<file path="config.mk">
export PLATFORM = asap7
export DESIGN_NAME = lif_neuron_accum_flat
export DESIGN_NICKNAME = d
export VERILOG_FILES = /design/src/rtl/snn_pkg.sv /design/src/rtl/lif_neuron_accum_if.sv /design/src/rtl/sat_add.sv /design/src/rtl/lif_neuron_accum.sv /design/src/flat_wrapper.sv
export SDC_FILE = /design/constraint.sdc
export NUM_CORES = 1
export LEC_CHECK = 0
export BUFFER_PORTS_ARGS = -buffer_cell BUFx2_ASAP7_75t_R
export CAP_MARGIN = 10
export CORE_UTILIZATION = 44
export CORNER = BC
export CTS_CLUSTER_DIAMETER = 50
export DETAILED_ROUTE_END_ITERATION = 10
export GPL_ROUTABILITY_DRIVEN = 0
export PLACE_DENSITY = 0.65
export REMOVE_ABC_BUFFERS = 1
export SETUP_SLACK_MARGIN = 30.0
export SLEW_MARGIN = 40
export SYNTH_ARGS = -nofsm -noshare
export SYNTH_HDL_FRONTEND = slang
export SYNTH_SLANG_ARGS = --single-unit
</file>
<file path="constraint.sdc">
# times in ps, capacitances in fF
create_clock -name clk -period 720 [get_ports clk]
set_input_delay 72 -clock clk [delete_from_list [all_inputs] [get_ports clk]]
set_output_delay 72 -clock clk [all_outputs]
set_load 2 [all_outputs]
</file>
<file path="src/rtl/snn_pkg.sv">
// ============================================================================
//  Module      : snn_pkg
//  Description : Shared SNN types and constants (LIF state encoding,
//                default membrane width, saturation bounds).
//  Revision    : 1.0 - initial release
// ============================================================================
`default_nettype none

package snn_pkg;

  typedef enum logic [2:0] {
    LIF_ACCUM   = 3'd0,
    LIF_LEAK    = 3'd1,
    LIF_EVAL    = 3'd2,
    LIF_FIRE    = 3'd3,
    LIF_REFRACT = 3'd4
  } lif_state_t;

  localparam int DEFAULT_MEM_WIDTH = 16;

  localparam logic signed [DEFAULT_MEM_WIDTH-1:0] SAT_MAX_DEFAULT =
    {1'b0, {(DEFAULT_MEM_WIDTH-1){1'b1}}};
  localparam logic signed [DEFAULT_MEM_WIDTH-1:0] SAT_MIN_DEFAULT =
    {1'b1, {(DEFAULT_MEM_WIDTH-1){1'b0}}};

endpackage

`default_nettype wire

</file>
<file path="src/rtl/lif_neuron_accum_if.sv">
// ============================================================================
//  Module      : lif_neuron_accum_if
//  Description : Weight stream, fetch strobe, spike handshake and status bus
//                of the LIF neuron stage.
//  Revision    : 1.0 - initial release
// ============================================================================
`default_nettype none

interface lif_neuron_accum_if #(
  parameter int DATA_WIDTH = 8,
  parameter int MEM_WIDTH  = 16,
  parameter int ADDR_WIDTH = 14
);

  logic                  i_weight_valid;
  logic [DATA_WIDTH-1:0] i_weight_data;
  logic                  i_fetch_done;
  logic                  o_spike_valid;
  logic                  i_spike_ready;
  logic [ADDR_WIDTH-1:0] o_spike_addr;
  logic [MEM_WIDTH-1:0]  o_membrane;
  logic                  o_update_done;
  logic                  o_drop;
  logic                  o_busy;

  modport master (
    output i_weight_valid, i_weight_data, i_fetch_done, i_spike_ready,
    input  o_spike_valid, o_spike_addr, o_membrane, o_update_done, o_drop, o_busy
  );

  modport slave (
    input  i_weight_valid, i_weight_data, i_fetch_done, i_spike_ready,
    output o_spike_valid, o_spike_addr, o_membrane, o_update_done, o_drop, o_busy
  );

endinterface

`default_nettype wire

</file>
<file path="src/rtl/sat_add.sv">
// ============================================================================
//  Module      : sat_add
//  Description : Signed combinational adder clamped to the representable range.
//  Revision    : 1.0 - initial release
// ============================================================================
`default_nettype none

module sat_add #(
  parameter int WIDTH = 16
) (
  input  wire logic signed [WIDTH-1:0] a,
  input  wire logic signed [WIDTH-1:0] b,
  output logic signed      [WIDTH-1:0] sum_sat
);

  localparam logic signed [WIDTH-1:0] SAT_MAX = {1'b0, {(WIDTH-1){1'b1}}};
  localparam logic signed [WIDTH-1:0] SAT_MIN = {1'b1, {(WIDTH-1){1'b0}}};

  logic [WIDTH:0] w_sum;

  assign w_sum = {a[WIDTH-1], a} + {b[WIDTH-1], b};

  // Overflow shows up as disagreement between the guard bit and the MSB.
  always_comb begin
    sum_sat = w_sum[WIDTH-1:0];
    if (w_sum[WIDTH] != w_sum[WIDTH-1]) begin
      sum_sat = w_sum[WIDTH] ? SAT_MIN : SAT_MAX;
    end
  end

endmodule

`default_nettype wire

</file>
<file path="src/rtl/lif_neuron_accum.sv">
// ============================================================================
//  Module      : lif_neuron_accum
//  Description : Leaky integrate-and-fire neuron: saturating accumulate, leak,
//                threshold, spike handshake and refractory hold.
//  Revision    : 1.0 - initial release
// ============================================================================
`default_nettype none

module lif_neuron_accum
  import snn_pkg::*;
#(
  parameter int DATA_WIDTH     = 8,
  parameter int MEM_WIDTH      = DEFAULT_MEM_WIDTH,
  parameter int ADDR_WIDTH     = 14,
  parameter int NEURON_ID      = 0,
  parameter int THRESHOLD      = 100,
  parameter int V_RESET        = 0,
  parameter int LEAK_SHIFT     = 3,
  parameter int REFRACT_CYCLES = 4
) (
  input wire logic          clk,
  input wire logic          rst_n,
  lif_neuron_accum_if.slave nif
);

  localparam int CNT_W = (REFRACT_CYCLES > 0) ? $clog2(REFRACT_CYCLES + 1) : 1;
  localparam bit REFRACT_EN = (REFRACT_CYCLES > 0);

  localparam logic signed [MEM_WIDTH-1:0] THR_VAL   = MEM_WIDTH'(THRESHOLD);
  localparam logic signed [MEM_WIDTH-1:0] V_RST_VAL = MEM_WIDTH'(V_RESET);
  localparam logic [ADDR_WIDTH-1:0]       SPIKE_ID  = ADDR_WIDTH'(NEURON_ID);
  localparam logic [CNT_W-1:0]            CNT_LOAD  = CNT_W'(REFRACT_CYCLES);

  lif_state_t                   r_state, w_state_next;
  logic signed [MEM_WIDTH-1:0]  r_membrane, w_mem_next;
  logic [CNT_W-1:0]             r_cnt, w_cnt_next;

  logic signed [MEM_WIDTH-1:0]  w_weight_ext;
  logic signed [MEM_WIDTH-1:0]  w_acc_sum;
  logic                         w_spike_valid;
  logic                         w_update_done;

  assign w_weight_ext = {{(MEM_WIDTH-DATA_WIDTH){nif.i_weight_data[DATA_WIDTH-1]}},
                         nif.i_weight_data};

  sat_add #(
    .WIDTH (MEM_WIDTH)
  ) u_sat_add (
    .a       (r_membrane),
    .b       (w_weight_ext),
    .sum_sat (w_acc_sum)
  );

  always_ff @(posedge clk or negedge rst_n) begin
    if (!rst_n) begin
      r_state    <= LIF_ACCUM;
      r_membrane <= '0;
      r_cnt      <= '0;
    end else begin
      r_state    <= w_state_next;
      r_membrane <= w_mem_next;
      r_cnt      <= w_cnt_next;
    end
  end

  always_comb begin
    w_state_next  = r_state;
    w_mem_next    = r_membrane;
    w_cnt_next    = r_cnt;
    w_spike_valid = 1'b0;
    w_update_done = 1'b0;

    case (r_state)
      LIF_ACCUM: begin
        // A beat coinciding with fetch_done is integrated before the leak.
        if (nif.i_weight_valid) begin
          w_mem_next = w_acc_sum;
        end
        if (nif.i_fetch_done) begin
          w_state_next = LIF_LEAK;
        end
      end
      LIF_LEAK: begin
        w_mem_next   = r_membrane - (r_membrane >>> LEAK_SHIFT);
        w_state_next = LIF_EVAL;
      end
      LIF_EVAL: begin
        if (r_membrane >= THR_VAL) begin
          w_state_next = LIF_FIRE;
        end else begin
          w_update_done = 1'b1;
          w_state_next  = LIF_ACCUM;
        end
      end
      LIF_FIRE: begin
        w_spike_valid = 1'b1;
        if (nif.i_spike_ready) begin
          w_mem_next = V_RST_VAL;
          if (REFRACT_EN) begin
            w_cnt_next   = CNT_LOAD;
            w_state_next = LIF_REFRACT;
          end else begin
            w_update_done = 1'b1;
            w_state_next  = LIF_ACCUM;
          end
        end
      end
      LIF_REFRACT: begin
        w_mem_next = V_RST_VAL;
        w_cnt_next = r_cnt - 1'b1;
        if (r_cnt <= CNT_W'(1)) begin
          w_cnt_next    = '0;
          w_update_done = 1'b1;
          w_state_next  = LIF_ACCUM;
        end
      end
      default: begin
        w_state_next = LIF_ACCUM;
        w_cnt_next   = '0;
      end
    endcase
  end

  // Outputs decode the asynchronously-reset state, so they clear with rst_n.
  assign nif.o_spike_valid = w_spike_valid;
  assign nif.o_spike_addr  = w_spike_valid ? SPIKE_ID : '0;
  assign nif.o_membrane    = r_membrane;
  assign nif.o_update_done = w_update_done;
  assign nif.o_drop        = nif.i_weight_valid && (r_state != LIF_ACCUM);
  assign nif.o_busy        = (r_state != LIF_ACCUM);

endmodule

`default_nettype wire

</file>
<file path="src/flat_wrapper.sv">
// flat-port wrapper written by rule: the top's interface ports become plain ports
module lif_neuron_accum_flat import snn_pkg::*;
#(
  parameter int DATA_WIDTH     = 8,
  parameter int MEM_WIDTH      = DEFAULT_MEM_WIDTH,
  parameter int ADDR_WIDTH     = 14,
  parameter int NEURON_ID      = 0,
  parameter int THRESHOLD      = 100,
  parameter int V_RESET        = 0,
  parameter int LEAK_SHIFT     = 3,
  parameter int REFRACT_CYCLES = 4
)
  (clk, rst_n, nif_i_weight_valid, nif_i_weight_data, nif_i_fetch_done, nif_i_spike_ready, nif_o_spike_valid, nif_o_spike_addr, nif_o_membrane, nif_o_update_done, nif_o_drop, nif_o_busy);
  lif_neuron_accum_if #(.DATA_WIDTH(DATA_WIDTH), .MEM_WIDTH(MEM_WIDTH), .ADDR_WIDTH(ADDR_WIDTH)) nif_i ();
  input wire logic clk;
  input wire logic rst_n;
  input wire logic [$bits(nif_i.i_weight_valid)-1:0] nif_i_weight_valid;
  input wire logic [$bits(nif_i.i_weight_data)-1:0] nif_i_weight_data;
  input wire logic [$bits(nif_i.i_fetch_done)-1:0] nif_i_fetch_done;
  input wire logic [$bits(nif_i.i_spike_ready)-1:0] nif_i_spike_ready;
  output wire logic [$bits(nif_i.o_spike_valid)-1:0] nif_o_spike_valid;
  output wire logic [$bits(nif_i.o_spike_addr)-1:0] nif_o_spike_addr;
  output wire logic [$bits(nif_i.o_membrane)-1:0] nif_o_membrane;
  output wire logic [$bits(nif_i.o_update_done)-1:0] nif_o_update_done;
  output wire logic [$bits(nif_i.o_drop)-1:0] nif_o_drop;
  output wire logic [$bits(nif_i.o_busy)-1:0] nif_o_busy;
  assign nif_i.i_weight_valid = nif_i_weight_valid;
  assign nif_i.i_weight_data = nif_i_weight_data;
  assign nif_i.i_fetch_done = nif_i_fetch_done;
  assign nif_i.i_spike_ready = nif_i_spike_ready;
  assign nif_o_spike_valid = nif_i.o_spike_valid;
  assign nif_o_spike_addr = nif_i.o_spike_addr;
  assign nif_o_membrane = nif_i.o_membrane;
  assign nif_o_update_done = nif_i.o_update_done;
  assign nif_o_drop = nif_i.o_drop;
  assign nif_o_busy = nif_i.o_busy;
  lif_neuron_accum #(.DATA_WIDTH(DATA_WIDTH), .MEM_WIDTH(MEM_WIDTH), .ADDR_WIDTH(ADDR_WIDTH), .NEURON_ID(NEURON_ID), .THRESHOLD(THRESHOLD), .V_RESET(V_RESET), .LEAK_SHIFT(LEAK_SHIFT), .REFRACT_CYCLES(REFRACT_CYCLES)) u_core (.clk(clk), .rst_n(rst_n), .nif(nif_i));
endmodule
</file>
* Word level (Yosys, flattened, before mapping)
Cells that the tools add are included.
** Operators by class
- Reduce and logical (&&, ||, !) cells :: 8
- $add $sub $neg :: 3
- Div/mod/pow operators :: 0
- Bitwise gates (word level) :: 1
- $mul :: 0
- Multiplexer cells :: 16
- $lt $le $gt $ge :: 2
- Shift operators :: 0
- Eq/ne operators :: 9
** Operators with widths (count)
- $mux 16 :: 4
- $pmux 16 s4 :: 1
- $add 16x8->17 :: 1
- $ge 16x8->1 const B :: 1
- $sub 16x13->16 :: 1
- $pmux 3 s5 :: 1
- $mux 3 :: 4
- $pmux 3 s3 :: 1
- $eq 3x2->1 const B :: 2
- $ne 2x2->1 const B :: 3
- $reduce_and 3->1 :: 2
- $reduce_bool 4->1 :: 1
- $eq 3x1->1 const B :: 1
- $eq 3x3->1 const B :: 1
- $le 3x1->1 const B :: 1
- $logic_not 3->1 :: 1
- $mux 1 :: 3
- $reduce_bool 3->1 :: 1
- $reduce_or 3->1 :: 1
- $sub 3x1->3 const B :: 1
- $mux 2 :: 1
- $ne 2x1->1 const B :: 1
- $pmux 1 s2 :: 1
- $reduce_and 2->1 :: 1
- 3 further kinds :: 3
** Storage, ports and cells
- Word-level logic and storage cells :: 42
- Output and inout port bits :: 34
- Memories :: 0
- Bits in latches :: 0
- Bits in writable memories :: 0
- ROM bits :: 0
- Flip-flop bits (word level) :: 22

* Longest topological paths before layout
Gate-level depths: netlist of the first run.
- Depth after elaboration :: 5
- Gate-level depth with buffers :: 18
- Depth with buffers taken out :: 16

* Modules after synthesis
Synthesis of the first run repeated with hierarchy kept, for this count alone.
** Unflattened totals
- Cells, all modules :: 412
- Area, all modules :: 51.905 um^2
** Modules (own cells, without submodules)
- lif_neuron_accum :: cells each 285, instances 1, area each 36.640 um^2
- sat_add :: cells each 127, instances 1, area each 15.265 um^2

* Worst setup path before layout of the first run
No wires, ideal clock.
- Path type :: in2reg
- From :: in nif_i_weight_data[2]
- To :: reg u_core.r_membrane[10] (netlist: u_core.nif.o_membrane[10])
- Arrival :: 404.3 ps
- Stages on the path :: 17
- Slack :: 301.0 ps
- Cells stage by stage :: INVx1 -> OA211x2 -> OR4x1 -> AO31x2 -> AND2x2 -> OA21x2 -> AO21x1 -> AND4x1 -> OA21x2 -> NOR2x1 -> FAx1 -> INVx1 -> OA21x2 -> BUFx2 -> AO21x1 -> OA21x2 -> OA22x2
** On the way
- Longest elaborated chain between the ends :: 5
** RTL lines
- start: declaration :: RTL line flat_wrapper.sv:18 : input wire logic [$bits(nif_i.i_weight_data)-1:0] nif_i_weight_data;
- $add 16x8->17 (*) :: RTL line sat_add.sv:21 : assign w_sum = {a[WIDTH-1], a} + {b[WIDTH-1], b};
- $mux 16 / $ne 1x1->1 (equally long branches) :: RTL line sat_add.sv:27, sat_add.sv:26
- $mux 16 (*) :: RTL line sat_add.sv:26 : if (w_sum[WIDTH] != w_sum[WIDTH-1]) begin
- $mux 16 (*) :: RTL line lif_neuron_accum.sv:76 : if (nif.i_weight_valid) begin
- $pmux 16 s4 (*) :: RTL line lif_neuron_accum.sv:73 : case (r_state)
- end signal: assignment :: RTL line lif_neuron_accum.sv:61 : r_membrane <= w_mem_next;
- end: declaration :: RTL line lif_neuron_accum.sv:35 : logic signed [MEM_WIDTH-1:0] r_membrane, w_mem_next;
Mark *: on every way between the ends. The rest lies on a longest branch, timed or not. The select of a mux whose other input is x is not followed.
A chain may end at the register's enable or synchronous reset.

* Worst setup path in the final report of the first run
- From :: reg u_core.r_membrane[5] (netlist: u_core.nif.o_membrane[5])
- To :: reg u_core.r_membrane[10] (netlist: u_core.nif.o_membrane[10])
** On the way
- Longest elaborated chain between the ends :: 5
** RTL lines (RTL line)
- $add 16x8->17 :: sat_add.sv:21
- $mux 16 / $ne 1x1->1 (equally long branches) :: sat_add.sv:27, sat_add.sv:26
- $mux 16 :: sat_add.sv:26
- $mux 16 :: lif_neuron_accum.sv:76
- $pmux 16 s4 (*) :: lif_neuron_accum.sv:73
Marks and branches as above.

==> impl_summary.md, run 1 <==
STA
The normalized max-slew margin is roughly two thirds. The max-slew violation count is 0. At the pin with the least slew margin, the transition time is 111 ps. Summed over all failing endpoints, the final setup total negative slack is 0 ps. Setup repair after global routing left no endpoint under its margin. Hold is met by roughly 41 ps. The total setup violations reported at the end of the flow is 0. The final hold violation count was 0.

On the final layout, the worst clock skew is between 4 and 5 ps. The clock period minus worst slack is approximately 450 ps. The portion of the clock cycle consumed by the worst path in the final layout is between 60% and 70%. For this run, the top clock speed supported by timing is 2.21 GHz.

Worst setup path
The most used cell along the critical path is OA21x2_ASAP7_75t_R. The worst register-to-register path begins at u_core.nif.o_membrane[5]. The number of buffers and inverters on the critical path is 1. Along the worst path, the maximum fanout reaches 13. The critical path data arrival time is approximately 480 ps. The cell with the largest stage delay on the worst path is DFFASRHQNx1_ASAP7_75t_R. The capture instance of the worst register-to-register path is u_core.nif.o_membrane[10]. On the worst path, the slowest cell contributes a delay of around 84 ps. The critical path class is reg -> reg. The signal on the critical path passes through XNOR2x2 > OA211x2 > INVx1 > AO31x2 > AND2x2 > OA21x2 > AO21x1 > AND4x1 > OA21x2 > NOR2x1 > FAx1 > OR3x1 > NAND2x1 > AO21x1 > OA21x2 > OA22x2. The required arrival time at the worst endpoint is about 750 ps. The slack of the worst reg-to-reg path is 268 ps. The cell family with the largest share of critical-path delay is compound AO/OA/AOI/OAI gates. The sort of element at the end of the critical path is a flop. STA classifies the critical path startpoint as a flop. The worst register-to-register path has a depth of 16.

Synthesis
The most frequent cell after synthesis is INVx1_ASAP7_75t_R. After synthesis, the mean cell area works out to 0.120 sq um. The most instantiated flip-flop cell in the synthesis netlist is DFFASRHQNx1_ASAP7_75t_R. After synthesis the netlist holds a flip-flop and latch count of 22. Synthesis produced ~370 cells. Summing the sequential cell areas from Yosys gives approximately a fifth of the chip area. Ranked by total cell area, the synthesized netlist is headed by DFFASRHQNx1_ASAP7_75t_R (19%), XNOR2x2_ASAP7_75t_R (11%), AO21x1_ASAP7_75t_R (6.1%), OA21x2_ASAP7_75t_R (5.9%), BUFx2_ASAP7_75t_R (4.7%).

The share of the synthesized area in the top cell type is 18.6%. Synthesis instantiated between 40 and 50 different standard cells from the library. The number of warning messages in the yosys log is 1. Ranked by instance count, the synthesized netlist is headed by INVx1_ASAP7_75t_R (34), AO21x1_ASAP7_75t_R (31), XNOR2x2_ASAP7_75t_R (31), BUFx2_ASAP7_75t_R (29), OA21x2_ASAP7_75t_R (26). The largest area contributor in the netlist is DFFASRHQNx1_ASAP7_75t_R. The fraction of registers with async set/reset is 100%. The cell area that synthesis handed to floorplanning was about 45 sq um.

Die
In this run the horizontal extent of the chip is about 12 microns. During I/O placement, the number of pins put on the boundary was 47. The die height is approximately 12 microns.

The number of standard-cell rows in the floorplan is 37. The effective utilization at floorplan is between 40 and 50%. The die area is ~150 sq um. The core region area is approximately 100 sq um.

Final layout
The layout cell share with drive strength beyond 1 is around two fifths. The antenna diode count is 0. The number of non-filler instances in the completed layout is 480. The finished cells cover roughly 48 sq um. The area growth from synthesis to layout is 7.64%. At the end of the flow, the number of nets in the layout was about 420.

CTS
In this run the number of H-tree levels came out at 1. The number of buffers created by CTS is 3. The total of hold buffers inserted after clock tree synthesis is 0. The clock passes through at most 2 buffers.

TritonCTS built the clock tree. The clock drives 22 sinks. The post-CTS repair timing setup buffer count is 0. The worst-skew pair later-pin latency is 38 ps. The post-cts sizing count is 0.

The post-CTS clock slew at the launch and capture registers of the worst setup and hold paths is roughly 33 ps. CTS placed an instance of BUFx2_ASAP7_75t_R at the clock tree root.

Drt
The first detailed-routing pass took 3 iterations. After detailed routing, the total wire length is about 1000 microns. In the routed layout, each cell is associated on average with a via count of 7.35.

The remaining routing DRC violations is 0. Detailed routing inserted a total of roughly 3500 vias. The count of nets left with antenna violations once routing finished came out at 0. The average wire length per cell after detail routing is 2.03 microns. The number of DRC violations after detailed-routing iteration 0 is 119.

GRT
The global routing stage identified its most utilized layer as M2. The M3 usage is between 15 and 20%. The maximum number of pins on one net before global-route repair is 23. The via count of the first global-routing pass was between 3000 and 4000. The global-route track usage on M4 is under 10%. Global routing used between 10% and 20% of the available M2 tracks. The total track usage is under 10%. The first global-routing pass estimated 1550 microns of wire. For this run the aggregate overflow at the end of global routing stands at 0.

Place
The instance area after placement is approximately 48 sq um. Summed over all nets, the half-perimeter wirelength after detailed placement is 737 microns. The count of placed standard cells including taps is about 480. Port buffering added 32 buffers.

Status
The flow ran to the end, and the final reports show no timing, DRC or antenna violations.

Flow run
The tool flagged a number of max-cap violations equal to 0.

Min path
The worst hold path class is in -> async.
-- final cells by class --
type                    instances  area, sq um
fillers                       553         52.1
repair buffers                 32         2.33
clock buffers                   3        0.219
well taps                      74         2.16
multi-input cells             273         31.7
tie cells                      36         1.57
clock inverters                 1       0.0729
flip-flops and latches         22         8.34
inverters                      39         1.90
-- cells in the final DEF, fill, tap and decap left out, drive strengths merged, types with 17 or more instances in the layout --
| cell type | count |
|---|---|
| OA211 | 17 |
| NAND2 | 20 |
| BUF | 35 |
| XNOR2 | 34 |
| AO21 | 31 |
| DFFASRHQN | 22 |
| AND2 | 24 |
| OA21 | 26 |
| TIEHI | 22 |
| INV | 40 |
-- sequential cells by signal, summed over array words and instances, names as in the netlist --
signal,cells
u_core.nif.o_membrane,16
u_core.r_state,3
u_core.r_cnt,3
-- logic make-up (layout without fill, tap and decap cells) --
| logic type | count (synthesis) | count (layout) | synth area share [%] |
|---|---|---|---|
| compound gates | 125 | 125 | 32.3 |
| simple gates | 94 | 94 | 19.2 |
| buf+inv | 75 | 75 | 10.6 |
| xor+xnor | 42 | 42 | 15.1 |
| flops | 22 | 22 | 18.6 |
| fa+ha+maj | 12 | 12 | 4.00 |
| other cells | 2 | 36 | 0.195 |
-- stage by stage --
step	setup WS, ps	util (%)
2_1_floorplan	300	-
3_5_place_dp	271	47.8
3_3_place_gp	277	47.8
6_report	268	48.1
5_1_grt	255	48.1
4_1_cts	271	48.1
-- how the worst max path moves through the flow --
stage	from	end	slack, ps	cells past startpoint
6_report	u_core.nif.o_membrane[5]	u_core.nif.o_membrane[10]	268	16
5_1_grt	u_core.nif.o_membrane[5]	u_core.nif.o_membrane[10]	255	16
4_1_cts	u_core.nif.o_membrane[5]	u_core.nif.o_membrane[10]	271	16
3_5_place_dp	nif_i_weight_data[2]	u_core.nif.o_membrane[10]	271	17
3_3_place_gp	nif_i_weight_data[2]	u_core.nif.o_membrane[10]	277	17
2_1_floorplan	u_core.nif.o_membrane[5]	u_core.nif.o_membrane[10]	300	16
-- worst reg2reg max path, stage delays in order, from the launching register on --
cell                     delay (ps)
DFFASRHQNx1_ASAP7_75t_R          84
XNOR2x2_ASAP7_75t_R              39
OA211x2_ASAP7_75t_R              26
INVx1_ASAP7_75t_R                 8
AO31x2_ASAP7_75t_R               21
AND2x2_ASAP7_75t_R               21
OA21x2_ASAP7_75t_R               18
AO21x1_ASAP7_75t_R               17
AND4x1_ASAP7_75t_R               23
OA21x2_ASAP7_75t_R               17
NOR2x1_ASAP7_75t_R               10
FAx1_ASAP7_75t_R                 51
OR3x1_ASAP7_75t_R                32
NAND2x1_ASAP7_75t_R              23
AO21x1_ASAP7_75t_R               20
OA21x2_ASAP7_75t_R               16
OA22x2_ASAP7_75t_R               16
-- layer usage --
metal  part of all wire [%]  vias to the layer above  routed length [microns]
M7                        0                        -                        0
M6                        0                        0                        0
M5                      2.7                        0                       26
M4                      7.9                       33                       77
M3                       50                      214                      490
M2                       39                     1967                      378
M1                        -                     1315                        -
Power of run 1 is not shown: default switching activity piles up to over one toggle a cycle in this logic, so the estimate is an artifact.
==> run 2, diff against run 1 <==
Settings changed: PLACE_DENSITY 0.65 to 0.68.
Clock period 720 ps to 390 ps, I/O delays scaled along.
==> impl_summary.md, run 2 (synthesis gave the netlist of run 1 again) <==
CTS
The total of hold buffers inserted after clock tree synthesis is 0 (unchanged). The post-CTS clock slew at the launch and capture registers of the worst setup and hold paths is 31 ps (was 33 ps). The worst-skew pair later-pin latency came to 37 ps (was 38 ps).

The clock root buffer master is BUFx2_ASAP7_75t_R (unchanged). The number of buffers created by CTS is 3 (unchanged). The number of clock sinks is 22 (unchanged). The depth of the CTS H-tree came to 1 (unchanged). The TritonCTS clock tree is done (unchanged). The maximum clock path buffer count is 2 (unchanged).

Flow run
The number of maximum-capacitance violations was 0 (unchanged).

Final layout
Commonest non-fill, non-tap cells in the layout: BUFx3_ASAP7_75t_R (40), BUFx2_ASAP7_75t_R (35), INVx1_ASAP7_75t_R (33) (was BUFx2_ASAP7_75t_R (35), INVx1_ASAP7_75t_R (34), XNOR2x2_ASAP7_75t_R (31), AO21x1_ASAP7_75t_R (31), OA21x2_ASAP7_75t_R (26)). The number of flip-flops under the largest register name is 16 (unchanged). The final design area excluding fillers is 51.9 sq um (was 48.2 sq um). The most common cell after layout, fill and taps aside was BUFx3_ASAP7_75t_R (was BUFx2_ASAP7_75t_R). The layout cell share with drive strength beyond 1 is 47.3% (was 41.9%). The antenna diode count was 0 (unchanged).

The number of non-filler instances in the completed layout was 520 (was 480). The area growth from synthesis to layout was 15.7% (was 7.64%). The count of nets after finishing is 463 (was 423).

GRT
The total grt overflow is 0 (unchanged). The total track usage is 8.26% (was 7.99%). The via count of the first global-routing pass is 3431 (was 3208). The global-route wire length before repair was 1600 microns (was 1550 microns). The maximum number of pins on one net before global-route repair is 23 (unchanged).

STA
The timing-limited maximum frequency is 2.56 GHz (was 2.21 GHz). The final hold violation count was 0 (unchanged). Setup repair after global routing missed its margin: true (was false). The transition time of the tightest slew-check pin is 78.5 ps (was 111 ps). The max-slew violation count is 0 (unchanged). The least setup slack across all paths after layout came to -0.682 ps (was 268 ps). The clock period minus worst slack is 391 ps (was 452 ps).

The normalized max-slew margin came to 75.5% (was 65.2%). The total setup violations reported at the end of the flow came to 2 (was 0). The clock tree skew after final layout is 3.69 ps (was 4.63 ps).

The portion of the clock cycle consumed by the worst path in the final layout is 100% (was 62.7%).

Worst setup path
The number of buffers and inverters on the critical path is 1 (unchanged). The sort of element at the end of the critical path is a flop (unchanged). The cell family with the largest share of critical-path delay is compound AO/OA/AOI/OAI gates (unchanged). The delay contributed by the slowest stage of the critical path is 57 ps (was 84 ps). The critical path class is reg -> reg (unchanged). The critical path data arrival time was 415 ps (was 479 ps). The required arrival time at the worst endpoint came to 415 ps (was 747 ps). Cell chain of the critical path: OA222x2 > OR4x1 > AO31x2 > AND2x4 > OA21x2 > AO21x1 > BUFx3 > OA21x2 > NOR2x1 > FAx1 > OR3x1 > NAND2x1 > AO21x1 > OA21x2 > OA22x2 (was XNOR2x2 > OA211x2 > INVx1 > AO31x2 > AND2x2 > OA21x2 > AO21x1 > AND4x1 > OA21x2 > NOR2x1 > FAx1 > OR3x1 > NAND2x1 > AO21x1 > OA21x2 > OA22x2). The most used cell along the critical path is OA21x2_ASAP7_75t_R (unchanged). The biggest fanout along the worst timing path was 5 (was 13). The cell depth of the worst setup path was 15 (was 16). The slack of the worst reg-to-reg path is -0.7 ps (was 268 ps). The kind of start point of the critical path is a flop (unchanged). The number of cell instances on the worst register-to-register path was 15 (was 16). The capture instance of the worst register-to-register path is u_core.nif.o_membrane[10] (unchanged). The launch instance of the worst register-to-register path is u_core.nif.o_membrane[2] (was u_core.nif.o_membrane[5]). The cell with the largest stage delay on the worst path is DFFASRHQNx1_ASAP7_75t_R (unchanged).

Drt
The remaining routing DRC violations is 0 (unchanged). The detailed-router iteration count before antenna repair is 4 (was 3). The number of vias per cell after detailed routing is 7.05 (was 7.35). The number of DRC violations after detailed-routing iteration 0 is 91 (was 119). The post-route antenna net violation count was 0 (unchanged). The average wire length per cell after detail routing came to 1.91 microns (was 2.03 microns). The total detailed-routing wirelength is 995 microns (was 972 microns). The total via count in the routed design is 3664 (was 3529).

Place
The instance area after placement came to 51.4 sq um (was 48.0 sq um). The HPWL after detailed placement is 793 microns (was 737 microns). The quantity of I/O buffers inserted on ports is 32 (unchanged). The count of placed standard cells including taps is 515 (was 476).

Min path
The worst hold path class was in -> async (unchanged).

Die
The die area is 146 sq um (unchanged). The die height is 12.1 microns (unchanged). The core region area is 100 sq um (unchanged). The effective utilization at floorplan is 44.7% (unchanged). The I/O pin total came to 47 (unchanged). The number of standard-cell rows in the floorplan is 37 (unchanged).

The width of the die is 12.1 microns (unchanged).

Status
The checks that failed: setup timing. Result of the run: finished with violations (was finished clean).
==> run 2: cell types whose count changed in the layout (fill, tap and decap cells not counted), sizes merged <==
cell | previous run | this run
BUF | 35 | 75
==> run 2: worst register-to-register path, stage by stage, from the launching register on <==
cell and delay (ps):
DFFASRHQNx1_ASAP7_75t_R 57, OA222x2_ASAP7_75t_R 30, OR4x1_ASAP7_75t_R 31, AO31x2_ASAP7_75t_R 19
AND2x4_ASAP7_75t_R 14, OA21x2_ASAP7_75t_R 16, AO21x1_ASAP7_75t_R 18, BUFx3_ASAP7_75t_R 14
OA21x2_ASAP7_75t_R 17, NOR2x1_ASAP7_75t_R 10, FAx1_ASAP7_75t_R 47, OR3x1_ASAP7_75t_R 32
NAND2x1_ASAP7_75t_R 20, AO21x1_ASAP7_75t_R 19, OA21x2_ASAP7_75t_R 17, OA22x2_ASAP7_75t_R 16
==> run 2: routing by layer <==
metal,up-vias,GRT usage (%),wire length (microns)
M4,28,1.43,74
M3,189,17.8,512
M6,0,0,0
M5,0,1.87,24
M2,2051,18.9,384
M1,1396,-,-
M7,-,0,0
==> run 2: worst max path at each step <==
stage / start / endpoint
after floorplan: u_core.nif.o_membrane[5] / u_core.nif.o_membrane[10]
after global placement: nif_i_weight_data[2] / u_core.nif.o_membrane[1]
after detailed placement: nif_i_weight_data[2] / u_core.nif.o_membrane[2]
after CTS: u_core.nif.o_membrane[5] / u_core.nif.o_membrane[10]
after global routing: u_core.nif.o_membrane[2] / u_core.nif.o_membrane[10]
final: u_core.nif.o_membrane[2] / u_core.nif.o_membrane[10]
==> run 2: what timing repair did <==
action	in CTS	in global routing
gates resized for setup	3	0
setup buffers	1	0
endpoints found under the setup margin	15	15
pin swaps	6	2
==> run 2: area by class of cell <==
cell class	count	area, sq um
inverters	39	1.91
multi-input cells	273	31.8
fillers	547	48.5
clock buffers	3	0.219
clock inverters	1	0.0729
well taps	74	2.16
tie cells	36	1.57
repair buffers	72	5.83
flip-flops and latches	22	8.34
==> run 2: through the flow <==
stage,setup slack (ps),utilization [%],setup TNS [ps],hold slack (ps)
6_report,-0.682,51.7,-0.924,8.57
5_1_grt,-11.7,51.7,-83.1,8.79
4_1_cts,0.0528,51.7,0,8.74
3_5_place_dp,-3.95,51.2,-31.1,43.8
3_3_place_gp,-0.103,51.2,-0.103,43.4
2_1_floorplan,-30.0,-,-330,22.1
Power of run 2 is left out for the same reason.
==> run 3, diff against run 2 <==
Settings changed: ABC_AREA set to 1, PLACE_DENSITY 0.68 to 0.67.
==> impl_summary.md, run 3 <==
Synthesis
The average cell area after synthesis is 0.113 sq um (was 0.120 sq um). The largest area contributor in the netlist is DFFASRHQNx1_ASAP7_75t_R (unchanged). Synth cell count leaders: INVx1_ASAP7_75t_R (61), AOI21x1_ASAP7_75t_R (44), NOR2x1_ASAP7_75t_R (39), AND2x2_ASAP7_75t_R (32) (was INVx1_ASAP7_75t_R (34), AO21x1_ASAP7_75t_R (31), XNOR2x2_ASAP7_75t_R (31), BUFx2_ASAP7_75t_R (29), OA21x2_ASAP7_75t_R (26)). The share of the synthesized area in the top cell type came to 16.9% (was 18.6%). The most instantiated flip-flop cell in the synthesis netlist was DFFASRHQNx1_ASAP7_75t_R (unchanged).

The synthesis-stage register bit count was 22 (unchanged). The cell count after synthesis came to 436 (was 372). The register area share after synthesis was 16.9% (was 18.6%). The number of warning messages in the yosys log is 1 (unchanged). The fraction of registers with async set/reset came to 100% (unchanged). The most frequent cell after synthesis is INVx1_ASAP7_75t_R (unchanged).

The post-synthesis instance area is 49.2 sq um (was 44.8 sq um). The number of different library cells in the post-synthesis netlist is 41 (was 44). Main area contributors after synthesis: DFFASRHQNx1_ASAP7_75t_R (17%), AOI21x1_ASAP7_75t_R (10%), NOR2x1_ASAP7_75t_R (6.9%), XNOR2x2_ASAP7_75t_R (6.5%), OAI21x1_ASAP7_75t_R (6.2%) (was DFFASRHQNx1_ASAP7_75t_R (19%), XNOR2x2_ASAP7_75t_R (11%), AO21x1_ASAP7_75t_R (6.1%), OA21x2_ASAP7_75t_R (5.9%), BUFx2_ASAP7_75t_R (4.7%)).

CTS
The number of buffers created by CTS is 3 (unchanged). The TritonCTS clock tree is done (unchanged). The worst-skew pair later-pin latency is 38 ps (was 37 ps). The post-CTS clock slew at the launch and capture registers of the worst setup and hold paths is 31 ps (about the same).

The total of hold buffers inserted after clock tree synthesis is 0 (unchanged). The clock root buffer master is BUFx2_ASAP7_75t_R (unchanged). The depth of the CTS H-tree was 1 (unchanged). The maximum clock path buffer count was 2 (unchanged).

The number of clock sinks is 22 (unchanged).

STA
The transition time of the tightest slew-check pin is 106 ps (was 78.5 ps). The setup TNS after final layout is 0 ps (was -0.924 ps). The portion of the clock cycle consumed by the worst path in the final layout came to 89.0% (was 100%). The clock period minus worst slack came to 347 ps (was 391 ps). The final hold violation count was 0 (unchanged). Setup repair after global routing missed its margin: true (unchanged). The normalized max-slew margin is 66.8% (was 75.5%). The clock tree skew after final layout is 3.13 ps (was 3.69 ps). The total setup violations reported at the end of the flow came to 0 (was 2).

The max-slew violation count is 0 (unchanged). The timing-limited maximum frequency is 2.88 GHz (was 2.56 GHz).

Die
The die area is 158 sq um (was 146 sq um). The I/O pin total is 47 (unchanged). The width of the die was 12.6 microns (was 12.1 microns). The die height was 12.6 microns (was 12.1 microns).

The effective utilization at floorplan is 45.6% (was 44.7%). The core region area was 108 sq um (was 100 sq um). The number of standard-cell rows in the floorplan is 38 (was 37).

Status
Result of the run: finished clean (was finished with violations).

Worst setup path
The capture instance of the worst register-to-register path is u_core.nif.o_membrane[8] (was u_core.nif.o_membrane[10]). The number of cell instances on the worst register-to-register path was 16 (was 15). The critical path launch point was u_core.nif.o_membrane[4] (was u_core.nif.o_membrane[2]). The critical path endpoint is u_core.nif.o_membrane[8] (was u_core.nif.o_membrane[10]).

The launch instance of the worst register-to-register path is u_core.nif.o_membrane[4] (was u_core.nif.o_membrane[2]). The critical path class is reg -> reg (unchanged). The required arrival time at the worst endpoint came to 416 ps (was 415 ps). The biggest fanout along the worst timing path came to 9 (was 5).

The kind of start point of the critical path was a flop (unchanged). The slack of the worst reg-to-reg path is 43 ps (was -0.7 ps). The critical path data arrival time is 373 ps (was 415 ps). The sort of element at the end of the critical path is a flop (unchanged).

Min path
The worst hold path class is in -> async (unchanged).

Drt
The total via count in the routed design is 3671 (was 3664). The number of vias per cell after detailed routing is 6.44 (was 7.05). The total detailed-routing wirelength is 1040 microns (was 995 microns).

The post-route antenna net violation count is 0 (unchanged). The number of DRC violations after detailed-routing iteration 0 is 60 (was 91). The remaining routing DRC violations came to 0 (unchanged). The detailed-router iteration count before antenna repair is 3 (was 4).

The average wire length per cell after detail routing is 1.83 microns (was 1.91 microns).

Final layout
The count of nets after finishing is 511 (was 463). The area growth from synthesis to layout is 11.0% (was 15.7%). The number of flip-flops under the largest register name is 16 (unchanged). The layout cell share with drive strength beyond 1 is 34.6% (was 47.3%). The antenna diode count came to 0 (unchanged). The most common cell after layout, fill and taps aside is INVx1_ASAP7_75t_R (was BUFx3_ASAP7_75t_R). The final standard cell utilization of the core is 50.6% (was 51.7%).

Commonest non-fill, non-tap cells in the layout: INVx1_ASAP7_75t_R (61), AOI21x1_ASAP7_75t_R (44), NOR2x1_ASAP7_75t_R (39) (was BUFx3_ASAP7_75t_R (40), BUFx2_ASAP7_75t_R (35), INVx1_ASAP7_75t_R (33)).

GRT
The global-route wire length before repair is 1680 microns (was 1600 microns). The total track usage came to 7.97% (was 8.26%). The total grt overflow is 0 (unchanged). The via count of the first global-routing pass is 3546 (was 3431).

The maximum number of pins on one net before global-route repair is 23 (unchanged).

Place
The quantity of I/O buffers inserted on ports was 32 (unchanged). The HPWL after detailed placement is 875 microns (was 793 microns).

Flow run
The number of maximum-capacitance violations was 0 (unchanged).
run 3: cell types whose count changed after synthesis, moves of 14 or more:
cell | before | now
OAI21x1_ASAP7_75t_R | 11 | 26
OR3x1_ASAP7_75t_R | 15 | 1
NOR2x1_ASAP7_75t_R | 4 | 39
AOI21x1_ASAP7_75t_R | 3 | 44
INVx1_ASAP7_75t_R | 34 | 61
OA211x2_ASAP7_75t_R | 17 | 0
run 3: critical path, stage by stage (launching register included):
cell	delay [ps]
DFFASRHQNx1_ASAP7_75t_R	53
BUFx6f_ASAP7_75t_R	19
INVx4_ASAP7_75t_R	10
AND2x2_ASAP7_75t_R	19
AOI21x1_ASAP7_75t_R	15
OAI21x1_ASAP7_75t_R	9
OAI21x1_ASAP7_75t_R	15
AO21x1_ASAP7_75t_R	17
OAI21x1_ASAP7_75t_R	11
FAx1_ASAP7_75t_R	48
AND2x2_ASAP7_75t_R	24
INVx1_ASAP7_75t_R	8
AND2x2_ASAP7_75t_R	17
BUFx4f_ASAP7_75t_R	19
OA21x2_ASAP7_75t_R	18
AO21x1_ASAP7_75t_R	13
OA21x2_ASAP7_75t_R	15
run 3: cell families after synthesis:
family / synth area share [%]
and+or+nand+nor: 25.6
DFF: 16.9
other: 0.178
xor gates and xnor gates: 12.4
AOI/OAI and AO/OA: 30.0
adders and majority gates: 1.78
buffers and inverters: 13.0
run 3: stage by stage:
stage / instances / hold WS, ps / setup WS [ps] / instance area [sq um]
2_1_floorplan: 437 / 22.1 / 8.84 / 47.7
3_3_place_gp: 559 / 48.0 / 37.4 / 53.5
3_5_place_dp: 559 / 49.2 / 29.1 / 53.5
4_1_cts: 566 / 7.45 / 32.3 / 54.2
5_1_grt: 570 / 7.00 / 29.7 / 54.6
6_report: 570 / 7.40 / 42.8 / 54.6
run 3: worst min-delay path by stage:
stage | start | end | slack (ps) | depth (start not counted)
detailed placement | u_core.r_cnt[2] | u_core.r_cnt[2] | 49 | 2
floorplan | rst_n | u_core.nif.o_membrane[0] | 22 | 0
global route | rst_n | u_core.nif.o_membrane[0] | 7 | 1
finish | rst_n | u_core.nif.o_membrane[1] | 7 | 1
CTS | rst_n | u_core.nif.o_membrane[0] | 7 | 1
global placement | u_core.r_cnt[2] | u_core.r_cnt[2] | 48 | 2
run 3: timing repair:
item	CTS	global route
gates resized for setup	0	2
endpoints found under the setup margin	1	11
pin swaps	0	2
setup buffers	3	4
run 3: cell type report:
class | count | area, sq um
inverters | 70 | 3.41
tie cells | 36 | 1.57
multi-input cells | 309 | 34.4
clock buffers | 4 | 0.394
well taps | 76 | 2.22
repair buffers | 53 | 4.32
flip-flops and latches | 22 | 8.34
fillers | 625 | 53.4
run 3: per-layer routing:
metal	up-vias	part of all wire [%]	track usage, %	wire length [microns]
M4	34	6.6	1.75	69
M1	1458	-	-	-
M5	0	2.0	1.07	21
M3	165	52	17.5	543
M6	0	0	0	0
M7	-	0	0	0
M2	2014	39	18.0	409
Power of run 3 is left out for the same reason.
